==> config.mk <==
export PLATFORM = ihp-sg13g2
export DESIGN_NAME = div_n_tick_gen
export DESIGN_NICKNAME = d
export VERILOG_FILES = /design/src/rtl/div_n_tick_gen.sv
export SDC_FILE = /design/constraint.sdc
export NUM_CORES = 1
export LEC_CHECK = 0
export BUFFER_PORTS_ARGS = -buffer_cell sg13g2_buf_4
export CORE_MARGIN = 20
export CORE_UTILIZATION = 45
export CTS_BUF_LIST = sg13g2_buf_8
export DETAILED_ROUTE_END_ITERATION = 6
export PLACE_DENSITY = 0.76
export SETUP_SLACK_MARGIN = 0.1
export SLEW_MARGIN = 10
export SYNTH_ARGS = -nofsm -noshare
export SYNTH_HDL_FRONTEND = slang
export SYNTH_SLANG_ARGS = --single-unit
==> constraint.sdc <==
create_clock -name clk -period 3.41 [get_ports clk]
set_input_delay 1.023 -clock clk [delete_from_list [all_inputs] [get_ports clk]]
set_output_delay 1.023 -clock clk [all_outputs]
set_load 0.05 [all_outputs]
==> src/rtl/div_n_tick_gen.sv <==
// rtl/div_n_tick_gen.sv - rate-selectable clock divider with 1-cycle tick and square-wave output
module div_n_tick_gen #(
  parameter int unsigned CNT_W    = 32,
  parameter int unsigned SEL_W    = 2,
  parameter int unsigned BASE_DIV = 312500
) (
  input  logic             clk,
  input  logic             rst,
  input  logic             en,
  input  logic [SEL_W-1:0] sel,
  output logic             tick,
  output logic             clk_out,
  output logic [SEL_W-1:0] sel_cur,
  output logic [CNT_W-1:0] div_cur
);

  localparam logic [63:0] MAX_DIV = 64'(BASE_DIV) << ((1 << SEL_W) - 1);

  generate
    if (BASE_DIV < 2) begin : g_bad_base
      $error("div_n_tick_gen: BASE_DIV must be at least 2");
    end
    if (CNT_W < 64) begin : g_width_chk
      if ((MAX_DIV >> CNT_W) != 64'd0) begin : g_bad_width
        $error("div_n_tick_gen: largest divisor does not fit in CNT_W");
      end
    end
  endgenerate

  logic [CNT_W-1:0] cnt;
  logic             terminal;
  logic [CNT_W-1:0] div_sel;

  assign terminal = (cnt == div_cur - CNT_W'(1));
  assign div_sel  = CNT_W'(BASE_DIV) << sel;

  // sel is only ever applied at a period boundary or while parked at cnt==0,
  // so a running period is never shortened or stretched.
  always_ff @(posedge clk) begin
    if (rst) begin
      cnt     <= '0;
      tick    <= 1'b0;
      clk_out <= 1'b0;
      sel_cur <= '0;
      div_cur <= CNT_W'(BASE_DIV);
    end else begin
      tick <= 1'b0;
      if (en) begin
        if (terminal) begin
          cnt     <= '0;
          tick    <= 1'b1;
          clk_out <= ~clk_out;
          sel_cur <= sel;
          div_cur <= div_sel;
        end else begin
          cnt <= cnt + CNT_W'(1);
        end
      end else if (cnt == '0) begin
        sel_cur <= sel;
        div_cur <= div_sel;
      end
    end
  end

endmodule
==> results of run 1 <==
[cell families (layout without fill, tap and decap cells)]
family                    after synthesis  count (layout)  synth area share
and+or+nand+nor                       183             183             0.318
buffers and inverters                  48              69            0.0672
DFF                                    46              46             0.399
xor gates and xnor gates               40              40             0.103
AOI/OAI and AO/OA                      29              29            0.0553
muxes                                  17              17            0.0547
other                                   2              58           0.00257
[worst register-to-register path: stages (launching register included)]
cell and delay [ps]:
sg13g2_dfrbpq_1 220, sg13g2_nor3_1 370, sg13g2_nand3_1 370, sg13g2_nor4_1 270, sg13g2_nor4_2 100, sg13g2_or4_1 250, sg13g2_o21ai_1 400, sg13g2_buf_2 270
sg13g2_nor2_2 60
[metrics by stage]
stage | hold slack (ps) | setup slack (ps) | cells | power, mW
6_report | 347 | 789 | 442 | 1.23
3_3_place_gp | 334 | 611 | 431 | 0.896
2_1_floorplan | 314 | 1110 | 421 | 0.864
4_1_cts | 343 | 791 | 442 | 1.24
5_1_grt | 366 | 685 | 442 | 1.27
3_5_place_dp | 330 | 602 | 431 | 0.899
[metal layers]
metal | up-vias | share of wire
Metal3 | 73 | 0.42
Metal2 | 1185 | 0.55
Metal1 | 1362 | -
Metal5 | - | 0.0036
Metal4 | 7 | 0.029
[synthesized netlist by cell type, drive strengths merged]
library cell  count  area [sq um]
nor4             17           261
xor2             19           276
and4              1          14.5
xnor2            21           305
a21o              4          50.8
a221oi            4          58.1
tiehi             1          7.26
nand2            27           196
nor2             50           432
a22oi             4          43.4
inv              14          76.2
o21ai             9          81.6
tielo             1          7.26
or4               3          43.5
and3              5          63.5
nand2b           11          99.8
nand3            11          99.8
nand4            14           152
nand3b            7          88.9
dfrbpq           46          2250
a21oi             8          78.0
buf              34           303
mux2             17           308
nor3              8          72.6
nor2b            11          99.8
and2              5          45.4
or3               2          25.4
or2              11          99.8
[state kept, by name, indices dropped and copies added (netlist names)]
register	cells
clk_out	1
cnt	32
div_cur	11
sel_cur	1
tick	1
[final timing paths]
path,end,slack (ps),cells after the start
min reg2reg,cnt[27],350,2
max,cnt[3],790,9
max reg2reg,cnt[3],990,8
min,cnt[27],350,2
[final cells by class]
type                            count  share of cell area
Multi-Input combinational cell    269               0.461
Timing Repair Buffer               44              0.0807
Clock inverter                      2             0.00168
Clock buffer                        9              0.0327
Tie cell                           58              0.0648
Inverter                           14              0.0117
Sequential cell                    46               0.347
[power breakdown]
group | internal [mW] | switching, mW
clock network | 0.196 | 0.140
logic | 0.0510 | 0.0933
registers | 0.738 | 0.0115
total | 0.985 | 0.245
==> run_summary.xml, run 1 <==
<?xml version="1.0" encoding="UTF-8"?>
<metrics>
  <group name="status">
    <metric name="outcome" unit="">complete, no violations</metric>
  </group>
  <group name="pwr">
    <metric name="power_density" unit="nW/um^2">189</metric>
    <metric name="ir_worst_vdd" unit="mV">2.69</metric>
    <metric name="leakagePower" unit="nW">357</metric>
  </group>
  <group name="cells_and_area">
    <metric name="diodes" unit="">0</metric>
    <metric name="postLayoutCellArea" unit="sq um">6490</metric>
    <metric name="area_growth_syn_to_layout" unit="%">15.1</metric>
    <metric name="most-common-layout-cells" unit="">sg13g2_dfrbpq_1 (46), sg13g2_tiehi (46), sg13g2_nor2_1 (31), sg13g2_buf_4 (28), sg13g2_nand2_1 (27)</metric>
    <metric name="fillCellCount" unit="">683</metric>
    <metric name="nNetsFinal" unit="">447</metric>
    <metric name="multiInputGateArea" unit="sq um">3000</metric>
    <metric name="finish.utilization" unit="">0.551</metric>
    <metric name="ff_latch_area" unit="sq um">2250</metric>
    <metric name="final_layout_size_suffix_gt1_frac" unit="">0.149</metric>
  </group>
  <group name="setup_path">
    <metric name="path_class" unit="">input pin to register</metric>
    <metric name="startpoint" unit="">en</metric>
    <metric name="cp-end-kind" unit="">register</metric>
    <metric name="cp_num_buf_inv" unit="">2</metric>
    <metric name="timing.critical_path.fanout_max" unit="">8</metric>
    <metric name="critPathTopFamily" unit="">simple AND/OR/NAND/NOR gates</metric>
    <metric name="crit_path_start_kind" unit="">input pin</metric>
    <metric name="crit-reg2reg-launch" unit="">sel_cur[0]</metric>
    <metric name="timing.critical_path.slowest_stage_cell" unit="">sg13g2_o21ai_1</metric>
    <metric name="worst_endpoint_required_time" unit="ps">3470</metric>
    <metric name="worstPathCellList" unit="">buf_4 &gt; nand3_1 &gt; a221oi_1 &gt; nand4_1 &gt; or3_1 &gt; or4_1 &gt; o21ai_1 &gt; buf_2 &gt; nor2_2</metric>
    <metric name="critPathMaxStageDelay" unit="ps">400</metric>
    <metric name="critical_path_arrival" unit="ps">2680</metric>
  </group>
  <group name="clock_network">
    <metric name="cts.hold.buffers_added" unit="">0</metric>
    <metric name="clkSlewWorstSetupHoldPaths" unit="ps">30</metric>
    <metric name="postCtsSetupRepairBufs" unit="">0</metric>
    <metric name="clock-root-buffer" unit="">sg13g2_buf_8</metric>
    <metric name="ctsResizeCount" unit="">0</metric>
    <metric name="sink_count_of_the_clock_tree" unit="">46</metric>
    <metric name="cts_tree" unit="">built</metric>
    <metric name="cts_max_level" unit="">3</metric>
    <metric name="numCtsBuffers" unit="">9</metric>
    <metric name="max-clock-path-buffers" unit="">2</metric>
    <metric name="clock_latency" unit="ps">170</metric>
  </group>
  <group name="global_routing">
    <metric name="globalRoutemetal3Util" unit="">0.0954</metric>
    <metric name="global_route.overflow_total" unit="">0</metric>
    <metric name="grt_pass1_wl" unit="mm">17.1</metric>
    <metric name="via_count_of_the_first_global_routing_pass" unit="">2666</metric>
    <metric name="grt_max_degree" unit="">9</metric>
    <metric name="global_route.usage.metal2" unit="">0.168</metric>
    <metric name="antenna_violations_before_repair" unit="">0</metric>
    <metric name="grt.busiest_layer" unit="">Metal2</metric>
    <metric name="groute.layer.metal4.usage" unit="">0</metric>
    <metric name="track_usage" unit="">0.0637</metric>
  </group>
  <group name="flow_run">
    <metric name="max_cap_viol_count" unit="">0</metric>
  </group>
  <group name="drt">
    <metric name="initialDrtViolationCount" unit="">147</metric>
    <metric name="via_per_inst" unit="">5.94</metric>
    <metric name="metal4WireLength" unit="um">306</metric>
    <metric name="initial_drt_pass_iterations" unit="">4</metric>
    <metric name="metal2_routed_length" unit="mm">5.77</metric>
    <metric name="drtAntennaViolNets" unit="">0</metric>
    <metric name="detail_route.wl_per_cell" unit="um">23.9</metric>
    <metric name="dr_total_vias" unit="">2627</metric>
    <metric name="detail_route.drc_violations" unit="">0</metric>
    <metric name="drt-total-wl" unit="mm">10.6</metric>
    <metric name="routed_wl_metal3" unit="mm">4.46</metric>
  </group>
  <group name="die">
    <metric name="die_h" unit="um">152</metric>
    <metric name="floorplan.io_pins" unit="">41</metric>
    <metric name="floorplan.die_area" unit="sq um">23100</metric>
    <metric name="floorplan.die.width" unit="um">152</metric>
    <metric name="tapCellCount" unit="">0</metric>
    <metric name="initial_core_util" unit="">0.479</metric>
    <metric name="area_of_the_placeable_core" unit="sq um">11800</metric>
    <metric name="std_cell_rows" unit="">28</metric>
  </group>
  <group name="sta">
    <metric name="fanout_violations" unit="">0</metric>
    <metric name="clock_skew" unit="ps">3.52</metric>
    <metric name="timing.final.hold_violations" unit="">0</metric>
    <metric name="fmax" unit="MHz">382</metric>
    <metric name="finalMaxSlewViolations" unit="">0</metric>
    <metric name="layout_worst_path_cycle_share" unit="">0.769</metric>
    <metric name="setup_violations" unit="">0</metric>
    <metric name="rsz_0062_raised_after_global_routing" unit="">no</metric>
    <metric name="layout_min_cycle_time" unit="ps">2620</metric>
    <metric name="worst_slew_pin_slew" unit="ps">473</metric>
    <metric name="setup_tns_final" unit="ps">0</metric>
    <metric name="relSlewSlack" unit="">0.811</metric>
  </group>
  <group name="synth">
    <metric name="synthesis.instances" unit="">365</metric>
    <metric name="synth_seq_area_share" unit="">0.399</metric>
    <metric name="syn_avg_cell_area" unit="sq um">15.5</metric>
    <metric name="synth.yosys.warnings" unit="">1</metric>
    <metric name="netlist-cell-type-count" unit="">34</metric>
    <metric name="syn-cell-area" unit="sq um">5640</metric>
    <metric name="synth-seq-cells" unit="">46</metric>
  </group>
  <group name="min_path">
    <metric name="holdCritStartpoint" unit="">cnt[27]</metric>
    <metric name="timing.hold.worst.class" unit="">register to register</metric>
  </group>
  <group name="placed_design">
    <metric name="globalplace.congestion" unit="">0.509</metric>
    <metric name="dpl_cell_area" unit="sq um">6270</metric>
    <metric name="placement.io_buffers" unit="">28</metric>
    <metric name="dpl.hpwl" unit="mm">8.38</metric>
  </group>
</metrics>
(Power assumes the default switching activity.)
==> run 2: changes to the inputs <==
Clock period 3.41 ns to 2.7 ns, I/O delays scaled along.
==> run 2 against run 1 <==
Net effect:
- critical path depth stayed put
- sequential share of layout area shrank 0.068 points
- cell area increased by 0.20%
- critical endpoint is now cnt[2]
- combinational power grew 25%
- clock skew is 3.9 ps higher
- worst hold slack lost 9.0 ps
==> run_summary.xml, run 2 (synthesis gave the netlist of run 1 again) <==
<?xml version="1.0" encoding="UTF-8"?>
<metrics>
  <group name="die">
    <metric name="tapCellCount" unit="">0</metric>
    <metric name="floorplan.die.width" unit="um">152</metric>
    <metric name="floorplan.die_area" unit="sq um">23100</metric>
    <metric name="area_of_the_placeable_core" unit="sq um">11800</metric>
    <metric name="floorplan.io_pins" unit="">41</metric>
    <metric name="initial_core_util" unit="">0.479</metric>
    <metric name="std_cell_rows" unit="">28</metric>
    <metric name="die_h" unit="um">152</metric>
  </group>
  <group name="sta">
    <metric name="clock_skew" unit="ps">7.40</metric>
    <metric name="setup_violations" unit="">0</metric>
    <metric name="relSlewSlack" unit="">0.837</metric>
    <metric name="worst_slew_pin_slew" unit="ps">408</metric>
    <metric name="rsz_0062_raised_after_global_routing" unit="">no</metric>
    <metric name="finalMaxSlewViolations" unit="">0</metric>
    <metric name="fmax" unit="MHz">449</metric>
    <metric name="hold_ws" unit="ps">338</metric>
    <metric name="layout_worst_path_cycle_share" unit="">0.825</metric>
    <metric name="timing.final.hold_violations" unit="">0</metric>
    <metric name="setup_tns_final" unit="ps">0</metric>
    <metric name="layout_min_cycle_time" unit="ps">2230</metric>
    <metric name="fanout_violations" unit="">0</metric>
    <metric name="finalWorstSetupSlack" unit="ps">473</metric>
  </group>
  <group name="drt">
    <metric name="initial_drt_pass_iterations" unit="">4</metric>
    <metric name="dr_total_vias" unit="">2587</metric>
    <metric name="initialDrtViolationCount" unit="">125</metric>
    <metric name="drtAntennaViolNets" unit="">0</metric>
    <metric name="drt-total-wl" unit="mm">10.4</metric>
    <metric name="detail_route.wl_per_cell" unit="um">23.4</metric>
    <metric name="detail_route.drc_violations" unit="">0</metric>
    <metric name="via_per_inst" unit="">5.83</metric>
  </group>
  <group name="clock_network">
    <metric name="clock_latency" unit="ps">180</metric>
    <metric name="max-clock-path-buffers" unit="">2</metric>
    <metric name="cts_tree" unit="">built</metric>
    <metric name="postCtsSetupRepairBufs" unit="">0</metric>
    <metric name="clock-root-buffer" unit="">sg13g2_buf_8</metric>
    <metric name="ctsResizeCount" unit="">0</metric>
    <metric name="numCtsBuffers" unit="">9</metric>
    <metric name="cts_max_level" unit="">3</metric>
    <metric name="clkSlewWorstSetupHoldPaths" unit="ps">30</metric>
    <metric name="sink_count_of_the_clock_tree" unit="">46</metric>
    <metric name="cts.hold.buffers_added" unit="">0</metric>
  </group>
  <group name="pwr">
    <metric name="p_int" unit="mW">1.24</metric>
    <metric name="power.combinational.fraction" unit="">0.116</metric>
    <metric name="power" unit="mW">1.55</metric>
    <metric name="leakagePower" unit="nW">360</metric>
    <metric name="power.clock.fraction" unit="">0.273</metric>
    <metric name="switching_share" unit="">0.198</metric>
    <metric name="power.net_switching" unit="uW">307</metric>
    <metric name="seq_power_share" unit="">0.611</metric>
    <metric name="ir_worst_vdd" unit="mV">7.24</metric>
    <metric name="power_density" unit="nW/um^2">238</metric>
  </group>
  <group name="setup_path">
    <metric name="startpoint" unit="">en</metric>
    <metric name="timing.critical_path.fanout_max" unit="">8</metric>
    <metric name="cp-end-kind" unit="">register</metric>
    <metric name="critical_path_arrival" unit="ps">2280</metric>
    <metric name="crit-reg2reg-launch" unit="">sel_cur[0]</metric>
    <metric name="path_class" unit="">input pin to register</metric>
    <metric name="crit_path_start_kind" unit="">input pin</metric>
    <metric name="worst_endpoint_required_time" unit="ps">2750</metric>
  </group>
  <group name="global_routing">
    <metric name="global_route.overflow_total" unit="">0</metric>
    <metric name="track_usage" unit="">0.0631</metric>
    <metric name="grt_pass1_wl" unit="mm">16.7</metric>
    <metric name="via_count_of_the_first_global_routing_pass" unit="">2670</metric>
    <metric name="antenna_violations_before_repair" unit="">0</metric>
    <metric name="grt_max_degree" unit="">9</metric>
  </group>
  <group name="min_path">
    <metric name="holdCritStartpoint" unit="">clk_out</metric>
    <metric name="timing.hold.worst.class" unit="">register to register</metric>
  </group>
  <group name="placed_design">
    <metric name="globalplace.congestion" unit="">0.509</metric>
    <metric name="place_ws" unit="ps">300</metric>
    <metric name="placed_cells" unit="">433</metric>
    <metric name="dpl.hpwl" unit="mm">8.16</metric>
    <metric name="placement.io_buffers" unit="">28</metric>
  </group>
  <group name="flow_run">
    <metric name="max_cap_viol_count" unit="">0</metric>
  </group>
  <group name="cells_and_area">
    <metric name="top_register" unit="">cnt</metric>
    <metric name="nNetsFinal" unit="">449</metric>
    <metric name="most-common-layout-cells" unit="">sg13g2_dfrbpq_1 (46), sg13g2_tiehi (46), sg13g2_nor2_1 (31), sg13g2_buf_4 (28), sg13g2_nand2_1 (27)</metric>
    <metric name="diodes" unit="">0</metric>
    <metric name="final_layout_size_suffix_gt1_frac" unit="">0.146</metric>
    <metric name="area_growth_syn_to_layout" unit="%">15.3</metric>
    <metric name="largest_register_ffs" unit="">32</metric>
    <metric name="reg_top3" unit="">cnt (32), div_cur (11)</metric>
    <metric name="finished_layout_cells" unit="">444</metric>
  </group>
  <group name="status">
    <metric name="outcome" unit="">complete, no violations</metric>
  </group>
</metrics>
==> run 2: area by class of cell <==
cell class                      instances  area [sq um]
Clock buffer                            9           212
Clock inverter                          2          10.9
Fill cell                             666          5280
Inverter                               14          76.2
Multi-Input combinational cell        269          3000
Sequential cell                        46          2250
Tie cell                               58           421
Timing Repair Buffer                   46           537
==> run 2: power groups by stage <==
stage	clock network, mW	logic [mW]	registers, mW
floorplan	0	0.120	0.971
global placement	0	0.177	0.955
detailed placement	0	0.179	0.956
CTS	0.433	0.180	0.947
global route	0.459	0.194	0.949
finish	0.423	0.180	0.947
==> run 2: worst max-delay path, cell delays in order <==
cell	delay, ps
sg13g2_buf_4	80
sg13g2_nand3_1	180
sg13g2_a221oi_1	140
sg13g2_nand4_1	130
sg13g2_or3_1	170
sg13g2_or4_1	220
sg13g2_o21ai_1	200
sg13g2_buf_1	270
sg13g2_nor2_2	70
==> run 2: final timing paths <==
check	end	slack (ps)	cells past startpoint
min reg2reg	clk_out	340	2
max reg2reg	cnt[2]	570	8
max	cnt[2]	470	9
min	clk_out	340	2
==> run 2: routing by layer <==
metal,wire (um),up-vias,GRT usage
Metal4,317,0,0
Metal2,5400,1166,0.157
Metal5,0,-,0
Metal1,-,1366,-
Metal3,4660,55,0.102
==> run 2: stage by stage <==
| step | util | cell area, sq um |
|---|---|---|
| CTS | 0.552 | 6510 |
| detailed placement | 0.533 | 6280 |
| global route | 0.552 | 6510 |
| finish | 0.552 | 6510 |
| global placement | 0.533 | 6280 |
| floorplan | - | 6050 |
==> run 3: changes to the inputs <==
Settings changed: ABC_AREA set to 1.
Clock period 2.7 ns to 2.1 ns, I/O delays scaled along.
==> run 3 against run 2 <==
Net effect:
- utilization rose by 5.7 points
- via count is 4.4% higher
- worst hold slack worse by 37 ps
- register-to-register slack lost 490 ps
- largest cell class unchanged
==> run_summary.xml, run 3 <==
<?xml version="1.0" encoding="UTF-8"?>
<metrics>
  <group name="status">
    <metric name="outcome" unit="">complete, no violations</metric>
  </group>
  <group name="global_routing">
    <metric name="via_count_of_the_first_global_routing_pass" unit="">2650</metric>
    <metric name="track_usage" unit="">0.0651</metric>
    <metric name="antenna_violations_before_repair" unit="">0</metric>
    <metric name="grt_max_degree" unit="">9</metric>
    <metric name="grt_pass1_wl" unit="mm">16.2</metric>
    <metric name="global_route.overflow_total" unit="">0</metric>
  </group>
  <group name="die">
    <metric name="floorplan.die.width" unit="um">148</metric>
    <metric name="std_cell_rows" unit="">27</metric>
    <metric name="area_of_the_placeable_core" unit="sq um">11000</metric>
    <metric name="floorplan.die_area" unit="sq um">22000</metric>
    <metric name="die_h" unit="um">148</metric>
    <metric name="floorplan.io_pins" unit="">41</metric>
    <metric name="tapCellCount" unit="">0</metric>
    <metric name="initial_core_util" unit="">0.480</metric>
  </group>
  <group name="pwr">
    <metric name="ir_worst_vdd" unit="mV">5.38</metric>
    <metric name="power_density" unit="nW/um^2">301</metric>
    <metric name="seq_power_share" unit="">0.604</metric>
    <metric name="power.net_switching" unit="uW">407</metric>
    <metric name="power" unit="mW">2.02</metric>
    <metric name="power.combinational.fraction" unit="">0.132</metric>
    <metric name="p_int" unit="mW">1.61</metric>
    <metric name="switching_share" unit="">0.201</metric>
    <metric name="leakagePower" unit="nW">307</metric>
    <metric name="power.clock.fraction" unit="">0.264</metric>
  </group>
  <group name="drt">
    <metric name="metal4WireLength" unit="um">395</metric>
    <metric name="routed_wl_metal3" unit="mm">4.18</metric>
    <metric name="drtAntennaViolNets" unit="">0</metric>
    <metric name="detail_route.wl_per_cell" unit="um">20.2</metric>
    <metric name="dr_total_vias" unit="">2700</metric>
    <metric name="via_per_inst" unit="">5.28</metric>
    <metric name="drt-total-wl" unit="mm">10.3</metric>
    <metric name="detail_route.drc_violations" unit="">0</metric>
    <metric name="initialDrtViolationCount" unit="">160</metric>
    <metric name="initial_drt_pass_iterations" unit="">4</metric>
    <metric name="metal2_routed_length" unit="mm">5.77</metric>
  </group>
  <group name="cells_and_area">
    <metric name="reg_top3" unit="">cnt (32), div_cur (11)</metric>
    <metric name="largest_register_ffs" unit="">32</metric>
    <metric name="area_growth_syn_to_layout" unit="%">26.8</metric>
    <metric name="most_common_library_cell_in_the_layout_ignoring_fill_and_taps" unit="">sg13g2_nand2_1</metric>
    <metric name="top_register" unit="">cnt</metric>
    <metric name="nNetsFinal" unit="">516</metric>
    <metric name="most-common-layout-cells" unit="">sg13g2_nand2_1 (60), sg13g2_tiehi (46), sg13g2_inv_1 (45), sg13g2_dfrbpq_1 (42), sg13g2_nor2_1 (41)</metric>
    <metric name="diodes" unit="">0</metric>
    <metric name="final_layout_size_suffix_gt1_frac" unit="">0.250</metric>
  </group>
  <group name="sta">
    <metric name="worst_slew_pin_slew" unit="ps">302</metric>
    <metric name="timing.final.hold_violations" unit="">0</metric>
    <metric name="setup_violations" unit="">0</metric>
    <metric name="layout_worst_path_cycle_share" unit="">0.961</metric>
    <metric name="layout_min_cycle_time" unit="ps">2020</metric>
    <metric name="rsz_0062_raised_after_global_routing" unit="">yes</metric>
    <metric name="finalMaxSlewViolations" unit="">0</metric>
    <metric name="relSlewSlack" unit="">0.880</metric>
    <metric name="fmax" unit="MHz">495</metric>
    <metric name="fanout_violations" unit="">0</metric>
    <metric name="clock_skew" unit="ps">4.90</metric>
    <metric name="setup_tns_final" unit="ps">0</metric>
  </group>
  <group name="placed_design">
    <metric name="globalplace.congestion" unit="">0.505</metric>
    <metric name="placement.io_buffers" unit="">28</metric>
    <metric name="dpl.hpwl" unit="mm">7.93</metric>
  </group>
  <group name="clock_network">
    <metric name="clkSlewWorstSetupHoldPaths" unit="ps">30</metric>
    <metric name="clock-root-buffer" unit="">sg13g2_buf_8</metric>
    <metric name="cts.hold.buffers_added" unit="">0</metric>
    <metric name="cts_max_level" unit="">3</metric>
    <metric name="clock_latency" unit="ps">180</metric>
    <metric name="max-clock-path-buffers" unit="">2</metric>
    <metric name="cts_tree" unit="">built</metric>
    <metric name="numCtsBuffers" unit="">9</metric>
    <metric name="sink_count_of_the_clock_tree" unit="">46</metric>
  </group>
  <group name="min_path">
    <metric name="hold_depth" unit="">1</metric>
    <metric name="timing.hold.worst.class" unit="">register to register</metric>
  </group>
  <group name="synth">
    <metric name="synthesis.instances" unit="">399</metric>
    <metric name="syn_avg_cell_area" unit="sq um">13.3</metric>
    <metric name="synth_most_common_cell" unit="">sg13g2_nand2_1</metric>
    <metric name="synth_largest_area_cell" unit="">sg13g2_dfrbpq_1</metric>
    <metric name="synth.yosys.warnings" unit="">1</metric>
    <metric name="syn-cell-area" unit="sq um">5290</metric>
    <metric name="top_reg_cell_synth" unit="">sg13g2_dfrbpq_1</metric>
    <metric name="synthDominantCellAreaShare" unit="">0.426</metric>
    <metric name="synth_seq_area_share" unit="">0.426</metric>
    <metric name="netlist-cell-type-count" unit="">29</metric>
    <metric name="synth_top_cells_by_area" unit="">sg13g2_dfrbpq_1 (43%), sg13g2_nand2_1 (10%), sg13g2_nor2_1 (7.4%)</metric>
    <metric name="synth-seq-cells" unit="">46</metric>
    <metric name="top_cells_by_count_synth" unit="">sg13g2_nand2_1 (75), sg13g2_nor2_1 (54), sg13g2_dfrbpq_1 (46), sg13g2_inv_1 (46), sg13g2_nand3_1 (33)</metric>
  </group>
  <group name="setup_path">
    <metric name="critical_path_arrival" unit="ps">2070</metric>
    <metric name="critical_path.most_common_cell" unit="">sg13g2_nand2_2</metric>
    <metric name="path_class" unit="">register to register</metric>
    <metric name="cp-end-kind" unit="">register</metric>
    <metric name="reg2reg_depth" unit="">18</metric>
    <metric name="worst_endpoint_required_time" unit="ps">2150</metric>
    <metric name="worstPathCellList" unit="">inv_2 &gt; nand4_1 &gt; buf_1 &gt; nor3_2 &gt; nand3_1 &gt; nor2_2 &gt; nand3b_1 &gt; buf_4 &gt; inv_4 &gt; nor3_1 &gt; nor2_1 &gt; nand2_1 &gt; nor2_1 &gt; nand2_2 &gt; nand2_2 &gt; buf_1 &gt; nand2_2 &gt; a21oi_2</metric>
    <metric name="timing.critical_path.fanout_max" unit="">8</metric>
    <metric name="crit_path_start_kind" unit="">register</metric>
    <metric name="critPathMaxStageDelay" unit="ps">220</metric>
    <metric name="timing.critical_path.slowest_stage_cell" unit="">sg13g2_dfrbpq_1</metric>
  </group>
  <group name="flow_run">
    <metric name="max_cap_viol_count" unit="">0</metric>
  </group>
</metrics>
run 3: cell types whose count changed after synthesis, sizes merged, moves of 13 or more:
cell and delta:
inv +35, nor3 +21, xor2 -17, nand3 +22, a21oi +13, mux2 -17, nand2 +57
run 3: path summary, 6_finish.rpt:
| path | slack [ps] | from | end |
|---|---|---|---|
| setup / recovery | 80 | div_cur[4] | div_cur[20] |
| hold / removal | 300 | clk_out | clk_out |
| setup reg to reg | 80 | div_cur[4] | div_cur[20] |
| hold reg to reg | 300 | clk_out | clk_out |
run 3: power by group through the flow:
stage                     combinational, mW  clock, mW  sequential (mW)
after floorplan                       0.149          0             1.26
after detailed placement              0.240          0             1.23
after global placement                0.236          0             1.23
after global routing                  0.289      0.577             1.22
after CTS                             0.241      0.543             1.22
final                                 0.267      0.533             1.22
run 3: cell families (layout without fill, tap and decap cells):
kind of cell    after synthesis  in the layout  share of synthesized area
simple gates                231            231                      0.382
compound gates               28             28                     0.0490
other cells                   2             58                    0.00274
xor+xnor                     13             13                     0.0356
flops                        46             46                      0.426
buf+inv                      79            135                      0.105
run 3: repair_timing:
action	in CTS	in global routing
endpoints found under the setup margin	24	40
gates cloned	0	0
pin swaps	2	16
resized for setup	2	57
setup buffers	4	13
run 3: through the flow:
step / worst slack [ps] / hold slack (ps) / std cells / utilization / cell area, sq um
2_1_floorplan: 164 / 266 / 455 / - / 5700
3_3_place_gp: 29.7 / 278 / 483 / 0.551 / 6080
3_5_place_dp: -64.7 / 288 / 483 / 0.551 / 6080
4_1_cts: 116 / 297 / 498 / 0.575 / 6340
5_1_grt: -72.6 / 319 / 511 / 0.609 / 6710
6_report: 81.6 / 301 / 511 / 0.609 / 6710
run 3: layout make-up:
type | count | area (sq um)
multi-input cells | 272 | 2650
flip-flops and latches | 46 | 2260
inverters | 49 | 281
clock inverters | 2 | 10.9
repair buffers | 75 | 880
fillers | 596 | 4310
tie cells | 58 | 421
clock buffers | 9 | 212
run 3: worst max-delay path: cells and delay by family, from the launching register on:
kind	cells	cell delay, ps
compound gates	1	60
buf+inv	5	450
flops	1	220
simple gates	12	1170
run 3: per-layer routing:
metal | GRT usage | up-vias | share of wire
Metal5 | 0 | - | 0
Metal4 | 0.00127 | 0 | 0.038
Metal3 | 0.0958 | 71 | 0.40
Metal2 | 0.173 | 1168 | 0.56
Metal1 | - | 1461 | -
